File: src/rtl/io_pkg.sv
`default_nettype none
// ============================================================================
//  Module      : io_pkg
//  Description : Shared types and constants for the CPU I/O request controller:
//                controller states, display-mode encodings, 7-seg patterns and
//                the double-dabble digit adjust helper.
//  Revision    : 1.0 - initial release
// ============================================================================
package io_pkg;

    // Controller states
    typedef enum logic [1:0] {
        ST_IDLE     = 2'd0,
        ST_CONV_OUT = 2'd1,
        ST_WAIT_IN  = 2'd2,
        ST_HALTED   = 2'd3
    } state_t;

    // Display-mode encodings presented to the 7-seg decoder
    localparam logic [1:0] c_DISP_BLANK  = 2'd0;
    localparam logic [1:0] c_DISP_NUMBER = 2'd1;
    localparam logic [1:0] c_DISP_DASHES = 2'd2;
    localparam logic [1:0] c_DISP_HALT   = 2'd3;

    // Internal BCD width of the converter (enough for a full 32-bit value)
    localparam int c_BCD_DIGITS = 10;
    localparam int c_BCD_W      = 4 * c_BCD_DIGITS;

    // 7-seg patterns, bit order {g,f,e,d,c,b,a}, active-high segments
    localparam logic [6:0] c_SEG_BLANK = 7'h00;
    localparam logic [6:0] c_SEG_DASH  = 7'h40;

    function automatic logic [6:0] seg_pattern(input logic [3:0] d);
        logic [6:0] r;
        case (d)
            4'd0:    r = 7'h3F;
            4'd1:    r = 7'h06;
            4'd2:    r = 7'h5B;
            4'd3:    r = 7'h4F;
            4'd4:    r = 7'h66;
            4'd5:    r = 7'h6D;
            4'd6:    r = 7'h7D;
            4'd7:    r = 7'h07;
            4'd8:    r = 7'h7F;
            4'd9:    r = 7'h6F;
            default: r = c_SEG_BLANK;
        endcase
        return r;
    endfunction

    // Add 3 to every BCD nibble that is 5 or more, ahead of the next shift
    function automatic logic [c_BCD_W-1:0] bcd_adjust(input logic [c_BCD_W-1:0] b);
        logic [c_BCD_W-1:0] r;
        for (int i = 0; i < c_BCD_DIGITS; i++) begin
            r[4*i +: 4] = (b[4*i +: 4] >= 4'd5) ? (b[4*i +: 4] + 4'd3) : b[4*i +: 4];
        end
        return r;
    endfunction

endpackage
`default_nettype wire

File: src/rtl/bin2bcd_seq.sv
`default_nettype none
// ============================================================================
//  Module      : bin2bcd_seq
//  Description : Sequential double-dabble binary-to-BCD converter. One input
//                bit per cycle, MSB first. The first bit is consumed in the
//                start cycle, so done pulses exactly DATA_W cycles after start.
//                A start while busy abandons the current run and reloads.
//  Revision    : 1.0 - initial release
// ============================================================================
module bin2bcd_seq
    import io_pkg::*;
#(
    parameter int DATA_W = 32
) (
    input  logic                clk,
    input  logic                rst,
    input  logic                start,
    input  logic [DATA_W-1:0]   din,
    output logic                busy,
    output logic                done,
    output logic [c_BCD_W-1:0]  bcd
);

    localparam int CNT_W = $clog2(DATA_W);

    logic [DATA_W-1:0]  r_shift;
    logic [c_BCD_W-1:0] r_bcd;
    logic [CNT_W-1:0]   r_cnt;
    logic               r_busy;
    logic               r_done;
    logic [c_BCD_W-1:0] w_adj;

    assign w_adj = bcd_adjust(r_bcd);

    // Load on start, then adjust-and-shift one bit per cycle until all bits are in
    always_ff @(posedge clk) begin
        if (rst) begin
            r_shift <= '0;
            r_bcd   <= '0;
            r_cnt   <= '0;
            r_busy  <= 1'b0;
            r_done  <= 1'b0;
        end else begin
            r_done <= 1'b0;
            if (start) begin
                r_bcd   <= {{(c_BCD_W-1){1'b0}}, din[DATA_W-1]};
                r_shift <= {din[DATA_W-2:0], 1'b0};
                r_cnt   <= CNT_W'(1);
                r_busy  <= 1'b1;
            end else if (r_busy) begin
                r_bcd   <= (w_adj << 1) | {{(c_BCD_W-1){1'b0}}, r_shift[DATA_W-1]};
                r_shift <= {r_shift[DATA_W-2:0], 1'b0};
                r_cnt   <= r_cnt + CNT_W'(1);
                if (r_cnt == CNT_W'(DATA_W-1)) begin
                    r_busy <= 1'b0;
                    r_done <= 1'b1;
                end
            end
        end
    end

    assign busy = r_busy;
    assign done = r_done;
    assign bcd  = r_bcd;

endmodule
`default_nettype wire

File: src/rtl/debounce.sv
`default_nettype none
// ============================================================================
//  Module      : debounce
//  Description : Two-flop synchroniser, stability counter and rising-edge
//                detector for the raw confirm button. The counter restarts on
//                every change of the synchronised level; the debounced level
//                follows once the input has been stable long enough.
//  Revision    : 1.0 - initial release
// ============================================================================
module debounce #(
    parameter int DEBOUNCE_CYCLES = 50000
) (
    input  logic clk,
    input  logic rst,
    input  logic i_btn,
    output logic o_rise
);

    localparam int CNT_W = (DEBOUNCE_CYCLES > 1) ? $clog2(DEBOUNCE_CYCLES) : 1;

    logic             r_sync1;
    logic             r_sync2;
    logic             r_sync_prev;
    logic [CNT_W-1:0] r_cnt;
    logic             r_level;
    logic             r_level_q;

    // Synchronise, time stability of the synced level, and register the accepted level
    always_ff @(posedge clk) begin
        if (rst) begin
            r_sync1     <= 1'b0;
            r_sync2     <= 1'b0;
            r_sync_prev <= 1'b0;
            r_cnt       <= '0;
            r_level     <= 1'b0;
            r_level_q   <= 1'b0;
        end else begin
            r_sync1     <= i_btn;
            r_sync2     <= r_sync1;
            r_sync_prev <= r_sync2;
            r_level_q   <= r_level;
            if (r_sync2 != r_sync_prev) begin
                r_cnt <= '0;
            end else if (r_sync2 != r_level) begin
                if (r_cnt == CNT_W'(DEBOUNCE_CYCLES-1)) begin
                    r_level <= r_sync2;
                    r_cnt   <= '0;
                end else begin
                    r_cnt <= r_cnt + CNT_W'(1);
                end
            end else begin
                r_cnt <= '0;
            end
        end
    end

    assign o_rise = r_level & ~r_level_q;

endmodule
`default_nettype wire

File: src/rtl/io_request_controller.sv
`default_nettype none
// ============================================================================
//  Module      : io_request_controller
//  Description : Sequences CPU output/input instructions against the board
//                display and switches. Output requests convert a value to
//                decimal and acknowledge; input requests show the live switch
//                value until a debounced confirm press captures it.
//  Revision    : 1.0 - initial release
// ============================================================================
module io_request_controller
    import io_pkg::*;
#(
    parameter int DEBOUNCE_CYCLES = 50000,
    parameter int DATA_W          = 32
) (
    input  logic              clk,
    input  logic              reset,
    input  logic              halt,
    input  logic              out_req,
    input  logic [DATA_W-1:0] out_data,
    input  logic              in_req,
    input  logic [15:0]       SW,
    input  logic              confirm_btn,
    output logic              out_ack,
    output logic              in_ack,
    output logic [DATA_W-1:0] in_data,
    output logic              stall,
    output logic [31:0]       digits,
    output logic [1:0]        disp_mode
);

    state_t             r_state;
    state_t             w_next_state;

    logic               r_out_ack;
    logic               r_in_ack;
    logic [DATA_W-1:0]  r_in_data;
    logic [31:0]        r_digits;
    logic [1:0]         r_disp_mode;

    logic               w_out_pend;
    logic               w_in_pend;
    logic               w_stall;
    logic               w_conv_start;
    logic [DATA_W-1:0]  w_conv_din;
    logic               w_conv_busy;
    logic               w_conv_done;
    logic [c_BCD_W-1:0] w_conv_bcd;
    logic               w_confirm;
    logic [DATA_W-1:0]  w_sw_word;

    assign w_sw_word = {{(DATA_W-16){1'b0}}, SW};

    // Requests are still held high during their own ack cycle; masking them there
    // keeps the same request from being served twice.
    assign w_out_pend = out_req & ~(r_out_ack | r_in_ack);
    assign w_in_pend  = in_req  & ~(r_out_ack | r_in_ack);

    bin2bcd_seq #(
        .DATA_W (DATA_W)
    ) u_bin2bcd (
        .clk   (clk),
        .rst   (reset),
        .start (w_conv_start),
        .din   (w_conv_din),
        .busy  (w_conv_busy),
        .done  (w_conv_done),
        .bcd   (w_conv_bcd)
    );

    debounce #(
        .DEBOUNCE_CYCLES (DEBOUNCE_CYCLES)
    ) u_debounce (
        .clk    (clk),
        .rst    (reset),
        .i_btn  (confirm_btn),
        .o_rise (w_confirm)
    );

    // State register
    always_ff @(posedge clk) begin
        if (reset) begin
            r_state <= ST_IDLE;
        end else begin
            r_state <= w_next_state;
        end
    end

    // Next-state logic: halt overrides everything, output beats input in IDLE
    always_comb begin
        w_next_state = r_state;
        if (halt) begin
            w_next_state = ST_HALTED;
        end else begin
            case (r_state)
                ST_IDLE: begin
                    if (w_out_pend) begin
                        w_next_state = ST_CONV_OUT;
                    end else if (w_in_pend) begin
                        w_next_state = ST_WAIT_IN;
                    end
                end
                ST_CONV_OUT: if (w_conv_done) w_next_state = ST_IDLE;
                ST_WAIT_IN:  if (w_confirm)   w_next_state = ST_IDLE;
                ST_HALTED:   w_next_state = ST_HALTED;
                default:     w_next_state = ST_IDLE;
            endcase
        end
    end

    // Output logic: stall, converter start and converter operand selection
    always_comb begin
        w_stall      = 1'b0;
        w_conv_start = 1'b0;
        w_conv_din   = w_sw_word;
        case (r_state)
            ST_IDLE: begin
                w_stall = (w_out_pend | w_in_pend) & ~halt;
                if (w_out_pend && !halt) begin
                    w_conv_start = 1'b1;
                    w_conv_din   = out_data;
                end
            end
            ST_CONV_OUT: w_stall = 1'b1;
            ST_WAIT_IN: begin
                w_stall      = 1'b1;
                // Free-run on the switches, restarting the cycle after each done
                w_conv_start = ~w_conv_busy & ~w_conv_done & ~halt;
            end
            default: ;
        endcase
    end

    // Capture registers: display state, input data and ack pulses
    always_ff @(posedge clk) begin
        if (reset) begin
            r_out_ack   <= 1'b0;
            r_in_ack    <= 1'b0;
            r_in_data   <= '0;
            r_digits    <= '0;
            r_disp_mode <= c_DISP_BLANK;
        end else begin
            r_out_ack <= 1'b0;
            r_in_ack  <= 1'b0;
            if (halt) begin
                r_disp_mode <= c_DISP_HALT;
            end else begin
                case (r_state)
                    ST_CONV_OUT: begin
                        if (w_conv_done) begin
                            r_digits    <= w_conv_bcd[31:0];
                            r_disp_mode <= c_DISP_NUMBER;
                            r_out_ack   <= 1'b1;
                        end
                    end
                    ST_WAIT_IN: begin
                        if (w_confirm) begin
                            r_in_data <= w_sw_word;
                            r_in_ack  <= 1'b1;
                        end else if (w_conv_done) begin
                            r_digits    <= w_conv_bcd[31:0];
                            r_disp_mode <= (w_conv_bcd == '0) ? c_DISP_DASHES : c_DISP_NUMBER;
                        end
                    end
                    default: ;
                endcase
            end
        end
    end

    assign out_ack   = r_out_ack;
    assign in_ack    = r_in_ack;
    assign in_data   = r_in_data;
    assign stall     = w_stall;
    assign digits    = r_digits;
    assign disp_mode = r_disp_mode;

endmodule
`default_nettype wire

File: config.mk
export PLATFORM = asap7
export DESIGN_NAME = io_request_controller
export DESIGN_NICKNAME = d
export VERILOG_FILES = /design/src/rtl/io_pkg.sv /design/src/rtl/bin2bcd_seq.sv /design/src/rtl/debounce.sv /design/src/rtl/io_request_controller.sv
export SDC_FILE = /design/constraint.sdc
export NUM_CORES = 1
export LEC_CHECK = 0
export BUFFER_PORTS_ARGS = -buffer_cell BUFx2_ASAP7_75t_R
export CELL_PAD_IN_SITES_DETAIL_PLACEMENT = 1
export CELL_PAD_IN_SITES_GLOBAL_PLACEMENT = 2
export CORE_ASPECT_RATIO = 2
export CORE_MARGIN = 1
export CORE_UTILIZATION = 35
export CORNER = WC
export DETAILED_ROUTE_END_ITERATION = 7
export HOLD_SLACK_MARGIN = 10.0
export PLACE_DENSITY_LB_ADDON = 0.1
export SYNTH_ARGS = -nofsm -noshare
export SYNTH_HDL_FRONTEND = slang
export SYNTH_SLANG_ARGS = --single-unit
File: constraint.sdc
# times in ps, capacitances in fF
create_clock -name clk -period 420 [get_ports clk]
set_input_delay 84 -clock clk [delete_from_list [all_inputs] [get_ports clk]]
set_output_delay 84 -clock clk [all_outputs]
set_load 5 [all_outputs]
==> results.py, run 1 <==
metrics = {
    "floorplanning": {
        "die_h_microns": 28.6,
        "fp-row-count": 98,
        "core_sq_um": 351,
        "start_util_pct": 35.4,
        "fp.dieW_microns": 15.3,
        "dieArea_sq_um": 439,
        "io-pin-count": 123,
    },
    "power_and_ir_drop": {
        "power.density_mw_per_mm2": 6730,
        "power_mw": 0.956,
        "vdd_ir_drop_max_uv": 2790,
        "p_leak_nw": 1910,
    },
    "setup_path": {
        "crit_fanout": 2,
        "critical_path_required_ps": 336,
        "critPathArrivalTime_ps": 380,
        "end_kind": "primary output",
        "cp_num_buf_inv": 2,
        "max_stage_delay_ps": 82,
        "path_delay_family": "compound AO/OA/AOI/OAI gates",
        "crit_chain": "BUFx3 > OA211x2 > AO21x1 > OA21x2 > BUFx6f",
        "cp-start-kind": "flip-flop",
        "setup.worst_path.class": "flip-flop to primary output",
        "regToRegSetupSlack_ps": 22,
        "cp_slowest_cell": "DFFHQNx1",
    },
    "sta": {
        "setup_viol": 1,
        "fin_setup_tns_ps": -43.6,
        "hold_viol": 0,
        "relSlewSlack_pct": 40.3,
        "final.setup.worst_slack_ps": -43.6,
        "fmax_mhz": 2160,
        "rsz0062_at_grt": "true",
        "period_share_pct": 110,
        "fin_crit_ps": 464,
        "worstMarginPinSlew_ps": 191,
        "skew_ps": 9.42,
        "drv_slew": 0,
    },
    "routing": {
        "wl_m2_microns": 1050,
        "firstDrtPassIters": 4,
        "routed_wl_microns": 3060,
        "dr_wl_m4_microns": 147,
        "viasPerCell": 6.81,
        "vias": 8586,
        "drt_iter0_drc": 164,
        "remaining_drc_errors": 0,
        "top_layer": "M5",
        "antenna_left": 0,
        "routedWlPerCell_microns": 2.43,
        "dr_wl_m3_microns": 1780,
    },
    "worst_hold_path": {
        "hp-class": "input pin to flip-flop",
    },
    "cts": {
        "clk_pin_slew_ps": 21,
        "cts_tree": "built",
        "clk_path_buf_depth": 2,
        "cts.sinks": 153,
        "cts-htree-levels": 4,
        "insertion_delay_ps": 116,
        "cts_buffers": 17,
        "clock-root-buffer": "BUFx8",
    },
    "global_route": {
        "globalRoute.totalOverflow": 0,
        "grt_max_degree": 40,
        "grt_pass1_wl_microns": 4680,
        "grt_use_total_pct": 8.59,
        "grt_pass1_vias": 8781,
    },
    "place": {
        "numPortBuffers": 106,
        "place_hpwl_microns": 2320,
        "preCtsSetupSlack_ps": 8.59,
        "routabilityCongestion": 0.550,
        "post-place-cells": 1225,
    },
    "synthesis": {
        "ys_types": 39,
        "synthFlopType": "DFFHQNx1",
        "synth_area_sq_um": 124,
        "synth-simple-area-share_pct": 20.6,
        "yosys.area_share.adder_pct": 0,
        "synthXorXnorAreaFrac_pct": 1.68,
        "ys_async_sr_fraction_pct": 0,
        "ys_ff_latch": 153,
        "syn_area_per_cell_sq_um": 0.129,
        "synth_comb_area_leader": "compound AO/OA/AOI/OAI gates",
        "ys.warnings.count": 1,
        "ys_seq_area_share_pct": 35.9,
        "synth-compound-area-share_pct": 28.0,
        "syn_inst": 965,
    },
    "outcome": {
        "status": "finished with violations",
        "violations": "setup timing",
    },
    "finish": {
        "area_delta_synth_final_pct": 14.2,
        "antenna_cells": 0,
        "final_nets": 1105,
        "layout.cells.non_filler": 1260,
        "fin_util_pct": 40.4,
        "fillers": 2162,
        "layout-drive-gt1-share_pct": 38.4,
    },
    "flow_run": {
        "maxCapViolCount": 0,
    },
}
power by group:
| group | total [mW] | leakage (nW) | internal, mW | switching [mW] |
|---|---|---|---|---|
| sequential | 0.373 | 395 | 0.362 | 0.00999 |
| clock | 0.448 | 165 | 0.280 | 0.169 |
| combinational | 0.135 | 1350 | 0.0608 | 0.0729 |
area by class of cell:
class / count / area (sq um) / share of cell area (%)
multi-input combinational: 562 / 62.5 / 44.0
sequential: 153 / 44.6 / 31.4
timing repair buffer: 189 / 15.1 / 10.6
clock buffer: 21 / 6.59 / 4.64
tap: 196 / 5.72 / 4.03
inverter: 112 / 5.09 / 3.58
clock inverter: 11 / 1.59 / 1.12
tie: 16 / 0.700 / 0.493
repair_timing:
action,4_1_cts,5_1_grt
gates resized for setup,4,0
gates cloned,0,0
hold buffers,2,0
pin swaps,1,1
endpoints found under the setup margin,1,1
setup buffers,2,0
endpoints found under the hold margin,2,0
cells in the mapped netlist (7+ instances only):
cell type / number / area share [%]
OR4x1: 8 / 0.66
AND2x2: 19 / 1.3
AO21x1: 68 / 4.8
AO32x1: 16 / 1.5
NOR2x1: 20 / 1.4
BUFx2: 84 / 4.9
NAND3x1: 7 / 0.90
OR3x1: 14 / 0.99
XNOR2x2: 9 / 1.2
OAI21x1: 8 / 0.75
OA211x2: 74 / 6.9
AOI211x1: 47 / 6.6
AOI21x1: 15 / 1.4
AND4x1: 57 / 4.7
BUFx3: 30 / 2.1
NAND2x1: 78 / 5.5
OA21x2: 28 / 2.3
DFFHQNx1: 153 / 36
OA31x2: 12 / 2.1
OR2x2: 30 / 2.1
AND3x1: 22 / 1.5
BUFx6f: 21 / 2.5
AO221x1: 9 / 1.1
INVx1: 109 / 3.8
layout by cell type, fill, tap and decap left out, types with 3 or more instances in the layout:
| master | n |
|---|---|
| BUFx6f | 15 |
| AND4x1 | 57 |
| INVx5 | 4 |
| INVx1 | 107 |
| NAND2x1 | 78 |
| AND5x1 | 4 |
| OA31x2 | 12 |
| AOI211x1 | 47 |
| OR4x1 | 8 |
| TIELOx1 | 16 |
| XOR2x2 | 4 |
| BUFx16f | 16 |
| DFFHQNx1 | 152 |
| XNOR2x2 | 9 |
| BUFx3 | 11 |
| BUFx2 | 161 |
| OR5x1 | 5 |
| AO221x1 | 9 |
| OA211x2 | 74 |
| NOR2x1 | 20 |
| NAND3x1 | 7 |
| INVx3 | 3 |
| AND2x2 | 19 |
| AOI21x1 | 15 |
| AO32x1 | 16 |
| INVx6 | 4 |
| AO21x1 | 68 |
| AND3x1 | 22 |
| OAI21x1 | 8 |
| OR3x1 | 14 |
| OR2x2 | 30 |
| OA21x2 | 28 |
through the flow:
step	hold WS (ps)	instance area (sq um)
final	20.2	142
after global placement	71.8	133
after global routing	13.5	142
after CTS	14.8	142
after floorplan	71.7	125
after detailed placement	72.2	133
state kept, by name (all words and copies together) (netlist names), 2 cells and up:
signal,count
u_bin2bcd.bcd,40
disp_mode,2
digits,32
u_debounce.r_cnt,16
in_data,16
u_bin2bcd.r_cnt,5
r_state,2
u_bin2bcd.r_shift,31
per-layer routing:
layer	GRT usage [%]	up-vias
M7	0	-
M6	0	0
M5	2.53	0
M4	2.26	77
M3	20.6	254
M2	15.7	4768
M1	-	3487
worst paths after layout:
path,start,endpoint,depth (start not counted)
worst max-delay path,in_ack$_SDFF_PP0_,stall,5
worst min-delay path,SW[11],in_data[11]$_SDFFE_PP0P_,2
worst max register to register,r_state[0]$_SDFFE_PP0P_,in_data[14]$_SDFFE_PP0P_,6
worst min register to register,u_debounce.r_sync1$_SDFF_PP0_,u_debounce.r_sync2$_SDFF_PP0_,1
logic make-up after synthesis:
group	count (synthesis)
AO/OA/AOI/OAI	280
XOR/XNOR	13
buffers and inverters	249
flip-flops	153
other	1
AND/OR/NAND/NOR	269
(Power assumes the default switching activity.)
==> run 2, diff against run 1 <==
--- a/config.mk
+++ b/config.mk
@@ -14,7 +14,7 @@
 export CORNER = WC
 export DETAILED_ROUTE_END_ITERATION = 7
 export HOLD_SLACK_MARGIN = 10.0
-export PLACE_DENSITY_LB_ADDON = 0.1
+export PLACE_DENSITY_LB_ADDON = 0.12
 export SYNTH_ARGS = -nofsm -noshare
 export SYNTH_HDL_FRONTEND = slang
 export SYNTH_SLANG_ARGS = --single-unit
==> run 2 against run 1 <==
Effect of this change:
- the run still ends with setup timing unresolved
- combinational power hardly changed
- clock-buffer cell count stayed put
- fmax is 2.9% lower
- critical endpoint unchanged
- largest cell class unchanged
- critical path type unchanged
- utilization fell by 0.12 points
==> results.py, run 2 (synthesized netlist as in run 1, its figures left out) <==
metrics = {
    "finish": {
        "final_cell_area_sq_um": 142,
        "area_delta_synth_final_pct": 13.9,
        "mostFrequentLayoutCell": "BUFx2",
        "antenna_cells": 0,
        "fin_util_pct": 40.3,
        "layout.cells.non_filler": 1259,
        "final_nets": 1104,
        "most-common-layout-cells": "BUFx2 (165), DFFHQNx1 (152), INVx1 (107)",
        "largest_reg_flops": 40,
        "layout-drive-gt1-share_pct": 38.4,
    },
    "power_and_ir_drop": {
        "vdd_ir_drop_max_uv": 2380,
        "power.density_mw_per_mm2": 6650,
        "p_leak_nw": 1900,
        "power_mw": 0.942,
    },
    "routing": {
        "dr_wl_m3_microns": 1760,
        "wl_m2_microns": 1030,
        "antenna_left": 0,
        "routed_wl_microns": 3020,
        "dr_wl_m4_microns": 149,
        "remaining_drc_errors": 0,
        "vias": 8694,
        "routedWlPerCell_microns": 2.40,
        "firstDrtPassIters": 3,
        "viasPerCell": 6.91,
        "drt_iter0_drc": 165,
    },
    "cts": {
        "insertion_delay_ps": 117,
        "cts-htree-levels": 4,
        "clk_pin_slew_ps": 22,
        "clk_path_buf_depth": 2,
        "clock-root-buffer": "BUFx8",
        "cts.sinks": 153,
        "cts_tree": "built",
        "cts_buffers": 17,
    },
    "setup_path": {
        "cp-start-kind": "flip-flop",
        "cp.depth": 5,
        "crit_chain": "BUFx3 > OA211x2 > AO21x1 > OA21x2 > BUFx6f",
        "max_stage_delay_ps": 82,
        "crit_fanout": 3,
        "critical_path_required_ps": 336,
        "cp_num_buf_inv": 2,
        "critPathArrivalTime_ps": 394,
        "end_kind": "primary output",
        "setup.worst_path.class": "flip-flop to primary output",
        "reg2reg_depth": 6,
        "path_delay_family": "compound AO/OA/AOI/OAI gates",
        "cp_slowest_cell": "DFFHQNx1",
    },
    "sta": {
        "final.setup.worst_slack_ps": -57.5,
        "relSlewSlack_pct": 38.9,
        "period_share_pct": 114,
        "rsz0062_at_grt": "true",
        "fmax_mhz": 2090,
        "hold_viol": 0,
        "fin_setup_tns_ps": -57.9,
        "timing.hold.ws_ps": 19.2,
        "fin_crit_ps": 478,
        "drv_slew": 0,
        "worstMarginPinSlew_ps": 196,
        "setup_viol": 2,
        "skew_ps": 9.75,
    },
    "place": {
        "preCtsSetupSlack_ps": -4.78,
        "routabilityCongestion": 0.586,
        "placed_area_sq_um": 133,
        "post-place-cells": 1220,
        "place_hpwl_microns": 2280,
        "numPortBuffers": 106,
    },
    "outcome": {
        "status": "finished with violations",
        "violations": "setup timing",
    },
    "floorplanning": {
        "die_h_microns": 28.6,
        "io-pin-count": 123,
        "start_util_pct": 35.4,
        "fp-row-count": 98,
        "dieArea_sq_um": 439,
        "fp.dieW_microns": 15.3,
        "core_sq_um": 351,
    },
    "global_route": {
        "grt_pass1_vias": 8800,
        "grt_pass1_wl_microns": 4680,
        "globalRoute.totalOverflow": 0,
        "grt_max_degree": 40,
        "grt_use_total_pct": 8.56,
    },
    "worst_hold_path": {
        "min_path_cells": 2,
        "hp-class": "input pin to flip-flop",
    },
    "flow_run": {
        "maxCapViolCount": 0,
    },
}
run 2: changes by cell type in the layout (fill, tap and decap cells not counted), sizes merged:
| cell | previous run | this run |
|---|---|---|
| CKINVDC | 2 | 3 |
| BUF | 210 | 209 |
| INV | 121 | 120 |
run 2: worst paths after layout:
| kind | start | to | slack, ps |
|---|---|---|---|
| worst max-delay path | out_ack$_SDFF_PP0_ | stall | -58 |
| worst min-delay path | SW[11] | in_data[11]$_SDFFE_PP0P_ | 19 |
| worst max register to register | r_state[1]$_SDFFE_PP0P_ | u_bin2bcd.bcd[6]$_SDFFE_PP0P_ | -0.4 |
| worst min register to register | u_debounce.r_sync1$_SDFF_PP0_ | u_debounce.r_sync2$_SDFF_PP0_ | 74 |
run 2: worst register-to-register path: stages (launching register included):
cell and delay, ps:
DFFHQNx1 95, AND5x1 94, AND2x2 57, BUFx3 31, OR3x1 26, BUFx6f 53
AOI211x1 48
run 2: cell type report:
| class | count | area (sq um) |
|---|---|---|
| clock buffer | 21 | 6.36 |
| clock inverter | 11 | 1.81 |
| fill | 2160 | 210 |
| inverter | 112 | 5.09 |
| multi-input combinational | 562 | 62.5 |
| sequential | 153 | 44.6 |
| tap | 196 | 5.72 |
| tie | 16 | 0.700 |
| timing repair buffer | 188 | 14.7 |
run 2: where the power goes:
| group | internal [mW] | leakage [nW] | switching [mW] | total, mW |
|---|---|---|---|---|
| registers | 0.362 | 395 | 0.0102 | 0.373 |
| logic | 0.0593 | 1340 | 0.0718 | 0.132 |
| clock network | 0.269 | 159 | 0.167 | 0.436 |
| total | 0.690 | 1900 | 0.249 | 0.942 |
run 2: layer usage:
layer / part of all wire, % / up-vias / global-route usage (%)
M1: - / 3485 / -
M2: 34 / 4866 / 15.4
M3: 58 / 274 / 20.7
M4: 4.9 / 69 / 2.36
M5: 2.4 / 0 / 2.38
M6: 0 / 0 / 0
M7: 0 / - / 0
run 2: timing repair:
action / 4_1_cts / 5_1_grt
hold buffers: 2 / 0
hold endpoints to repair: 3 / 0
setup buffers: 2 / 3
resized for setup: 5 / 0
pin swaps: 1 / 2
endpoints found under the setup margin: 7 / 25
==> run 3, diff against run 2 <==
--- a/config.mk
+++ b/config.mk
@@ -8,13 +8,14 @@
 export BUFFER_PORTS_ARGS = -buffer_cell BUFx2_ASAP7_75t_R
 export CELL_PAD_IN_SITES_DETAIL_PLACEMENT = 1
 export CELL_PAD_IN_SITES_GLOBAL_PLACEMENT = 2
-export CORE_ASPECT_RATIO = 2
+export CORE_ASPECT_RATIO = 0.9
 export CORE_MARGIN = 1
 export CORE_UTILIZATION = 35
 export CORNER = WC
 export DETAILED_ROUTE_END_ITERATION = 7
 export HOLD_SLACK_MARGIN = 10.0
 export PLACE_DENSITY_LB_ADDON = 0.12
+export RECOVER_POWER = 100
 export SYNTH_ARGS = -nofsm -noshare
 export SYNTH_HDL_FRONTEND = slang
 export SYNTH_SLANG_ARGS = --single-unit
==> run 3 against run 2 <==
Effect of this change:
- the run still ends with setup timing unresolved
- setup slack lost 4.3 ps
- critical path type unchanged
- final cell count shrank 3.8%
- global-route usage decreased by 0.68 points
- largest cell class unchanged
- largest power group is now sequential cells
- sequential share of layout area is 0.55 points higher
- non-clock buffer count grew 18
- critical path depth unchanged
- via count is 0.13% lower
- clock skew shrank 0.40 ps
- fmax down 0.89%
- highest routed layer unchanged
==> results.py, run 3 (synthesized netlist as in run 1, its figures left out) <==
metrics = {
    "cts": {
        "clk_path_buf_depth": 2,
        "cts_buffers": 17,
        "clk_pin_slew_ps": 25,
        "cts_tree": "built",
        "cts-htree-levels": 4,
        "insertion_delay_ps": 128,
        "cts.sinks": 153,
        "clock-root-buffer": "BUFx4",
    },
    "routing": {
        "routedWlPerCell_microns": 2.26,
        "drt_iter0_drc": 220,
        "routed_wl_microns": 2740,
        "vias": 8683,
        "wl_m2_microns": 1290,
        "viasPerCell": 7.17,
        "dr_wl_m4_microns": 158,
        "antenna_left": 0,
        "firstDrtPassIters": 4,
        "dr_wl_m3_microns": 1190,
        "remaining_drc_errors": 0,
        "top_layer": "M5",
    },
    "place": {
        "routabilityCongestion": 0.552,
        "numPortBuffers": 106,
        "place_hpwl_microns": 1930,
        "preCtsSetupSlack_ps": 19.5,
        "post-place-cells": 1153,
    },
    "finish": {
        "final_nets": 1122,
        "largest_reg_flops": 40,
        "area_delta_synth_final_pct": 12.0,
        "layout-drive-gt1-share_pct": 39.4,
        "most-common-layout-cells": "BUFx2 (183), DFFHQNx1 (152), INVx1 (107)",
        "antenna_cells": 0,
        "layout.cells.non_filler": 1211,
        "mostFrequentLayoutCell": "BUFx2",
        "fin_util_pct": 40.0,
    },
    "outcome": {
        "status": "finished with violations",
        "violations": "setup timing",
    },
    "sta": {
        "fin_crit_ps": 482,
        "rsz0062_at_grt": "true",
        "drv_slew": 0,
        "hold_viol": 0,
        "period_share_pct": 115,
        "relSlewSlack_pct": 30.0,
        "fmax_mhz": 2080,
        "setup_viol": 18,
        "worstMarginPinSlew_ps": 224,
        "skew_ps": 9.35,
        "timing.hold.ws_ps": 18.7,
        "final.setup.worst_slack_ps": -61.8,
    },
    "global_route": {
        "globalRoute.totalOverflow": 0,
        "grt_pass1_vias": 8551,
        "grt_pass1_wl_microns": 4390,
        "grt_max_degree": 40,
        "grt_use_total_pct": 7.88,
    },
    "floorplanning": {
        "fp-row-count": 65,
        "dieArea_sq_um": 435,
        "core_sq_um": 348,
        "io-pin-count": 123,
        "die_h_microns": 19.9,
        "fp.dieW_microns": 21.9,
        "start_util_pct": 35.7,
    },
    "setup_path": {
        "cp-start-kind": "flip-flop",
        "cp_num_buf_inv": 2,
        "critPathArrivalTime_ps": 398,
        "end_kind": "primary output",
        "critical_path_required_ps": 336,
        "setup.worst_path.class": "flip-flop to primary output",
        "crit_fanout": 2,
        "path_delay_family": "compound AO/OA/AOI/OAI gates",
        "max_stage_delay_ps": 83,
        "crit_chain": "BUFx3 > OA211x2 > AO21x1 > OA21x2 > BUFx6f",
        "cp_slowest_cell": "DFFHQNx1",
    },
    "power_and_ir_drop": {
        "power.density_mw_per_mm2": 6190,
        "power_mw": 0.861,
        "vdd_ir_drop_max_uv": 3160,
        "p_leak_nw": 1890,
    },
    "worst_hold_path": {
        "hp-class": "input pin to flip-flop",
    },
    "flow_run": {
        "maxCapViolCount": 0,
    },
}
run 3: area by class of cell:
type / count / area [sq um]
fillers: 2149 / 209
clock buffers: 25 / 5.44
clock inverters: 7 / 0.539
multi-input cells: 562 / 62.5
repair buffers: 206 / 16.4
tie cells: 16 / 0.700
well taps: 130 / 3.79
inverters: 112 / 5.10
flip-flops and latches: 153 / 44.6
run 3: final timing paths:
kind	startpoint	to	slack, ps	cells past startpoint
hold / removal	reset	in_ack$_SDFF_PP0_	19	3
setup reg to reg	r_state[0]$_SDFFE_PP0P_	in_data[11]$_SDFFE_PP0P_	-12	6
setup / recovery	out_ack$_SDFF_PP0_	stall	-62	5
hold reg to reg	u_debounce.r_sync1$_SDFF_PP0_	u_debounce.r_sync2$_SDFF_PP0_	72	1
run 3: what timing repair did:
action | CTS | global route
hold buffers | 21 | 0
setup buffers | 3 | 2
gates resized for setup | 8 | 9
pin swaps | 1 | 11
setup endpoints to repair | 1 | 2
hold endpoints to repair | 22 | 0
run 3: layer usage:
metal,up-vias,track usage [%]
M1,3521,-
M2,4795,19.7
M3,280,13.9
M4,87,2.73
M5,0,2.29
M6,0,0
M7,-,0
run 3: where the power goes:
group          internal, mW  switching [mW]
registers             0.361          0.0103
clock network         0.220           0.137
logic                0.0609          0.0703
run 3: worst register-to-register path, delay by kind of cell (launching register included):
| kind | cells | stage delay [ps] |
|---|---|---|
| buffers and inverters | 3 | 155 |
| AOI/OAI and AO/OA | 1 | 46 |
| and+or+nand+nor | 2 | 125 |
| DFF | 1 | 85 |
run 3: through the flow:
step                instance area (sq um)  TNS (ps)
floorplan                             125         0
global placement                      131         0
detailed placement                    131         0
CTS                                   139     -69.0
global route                          139      -760
finish                                139      -192
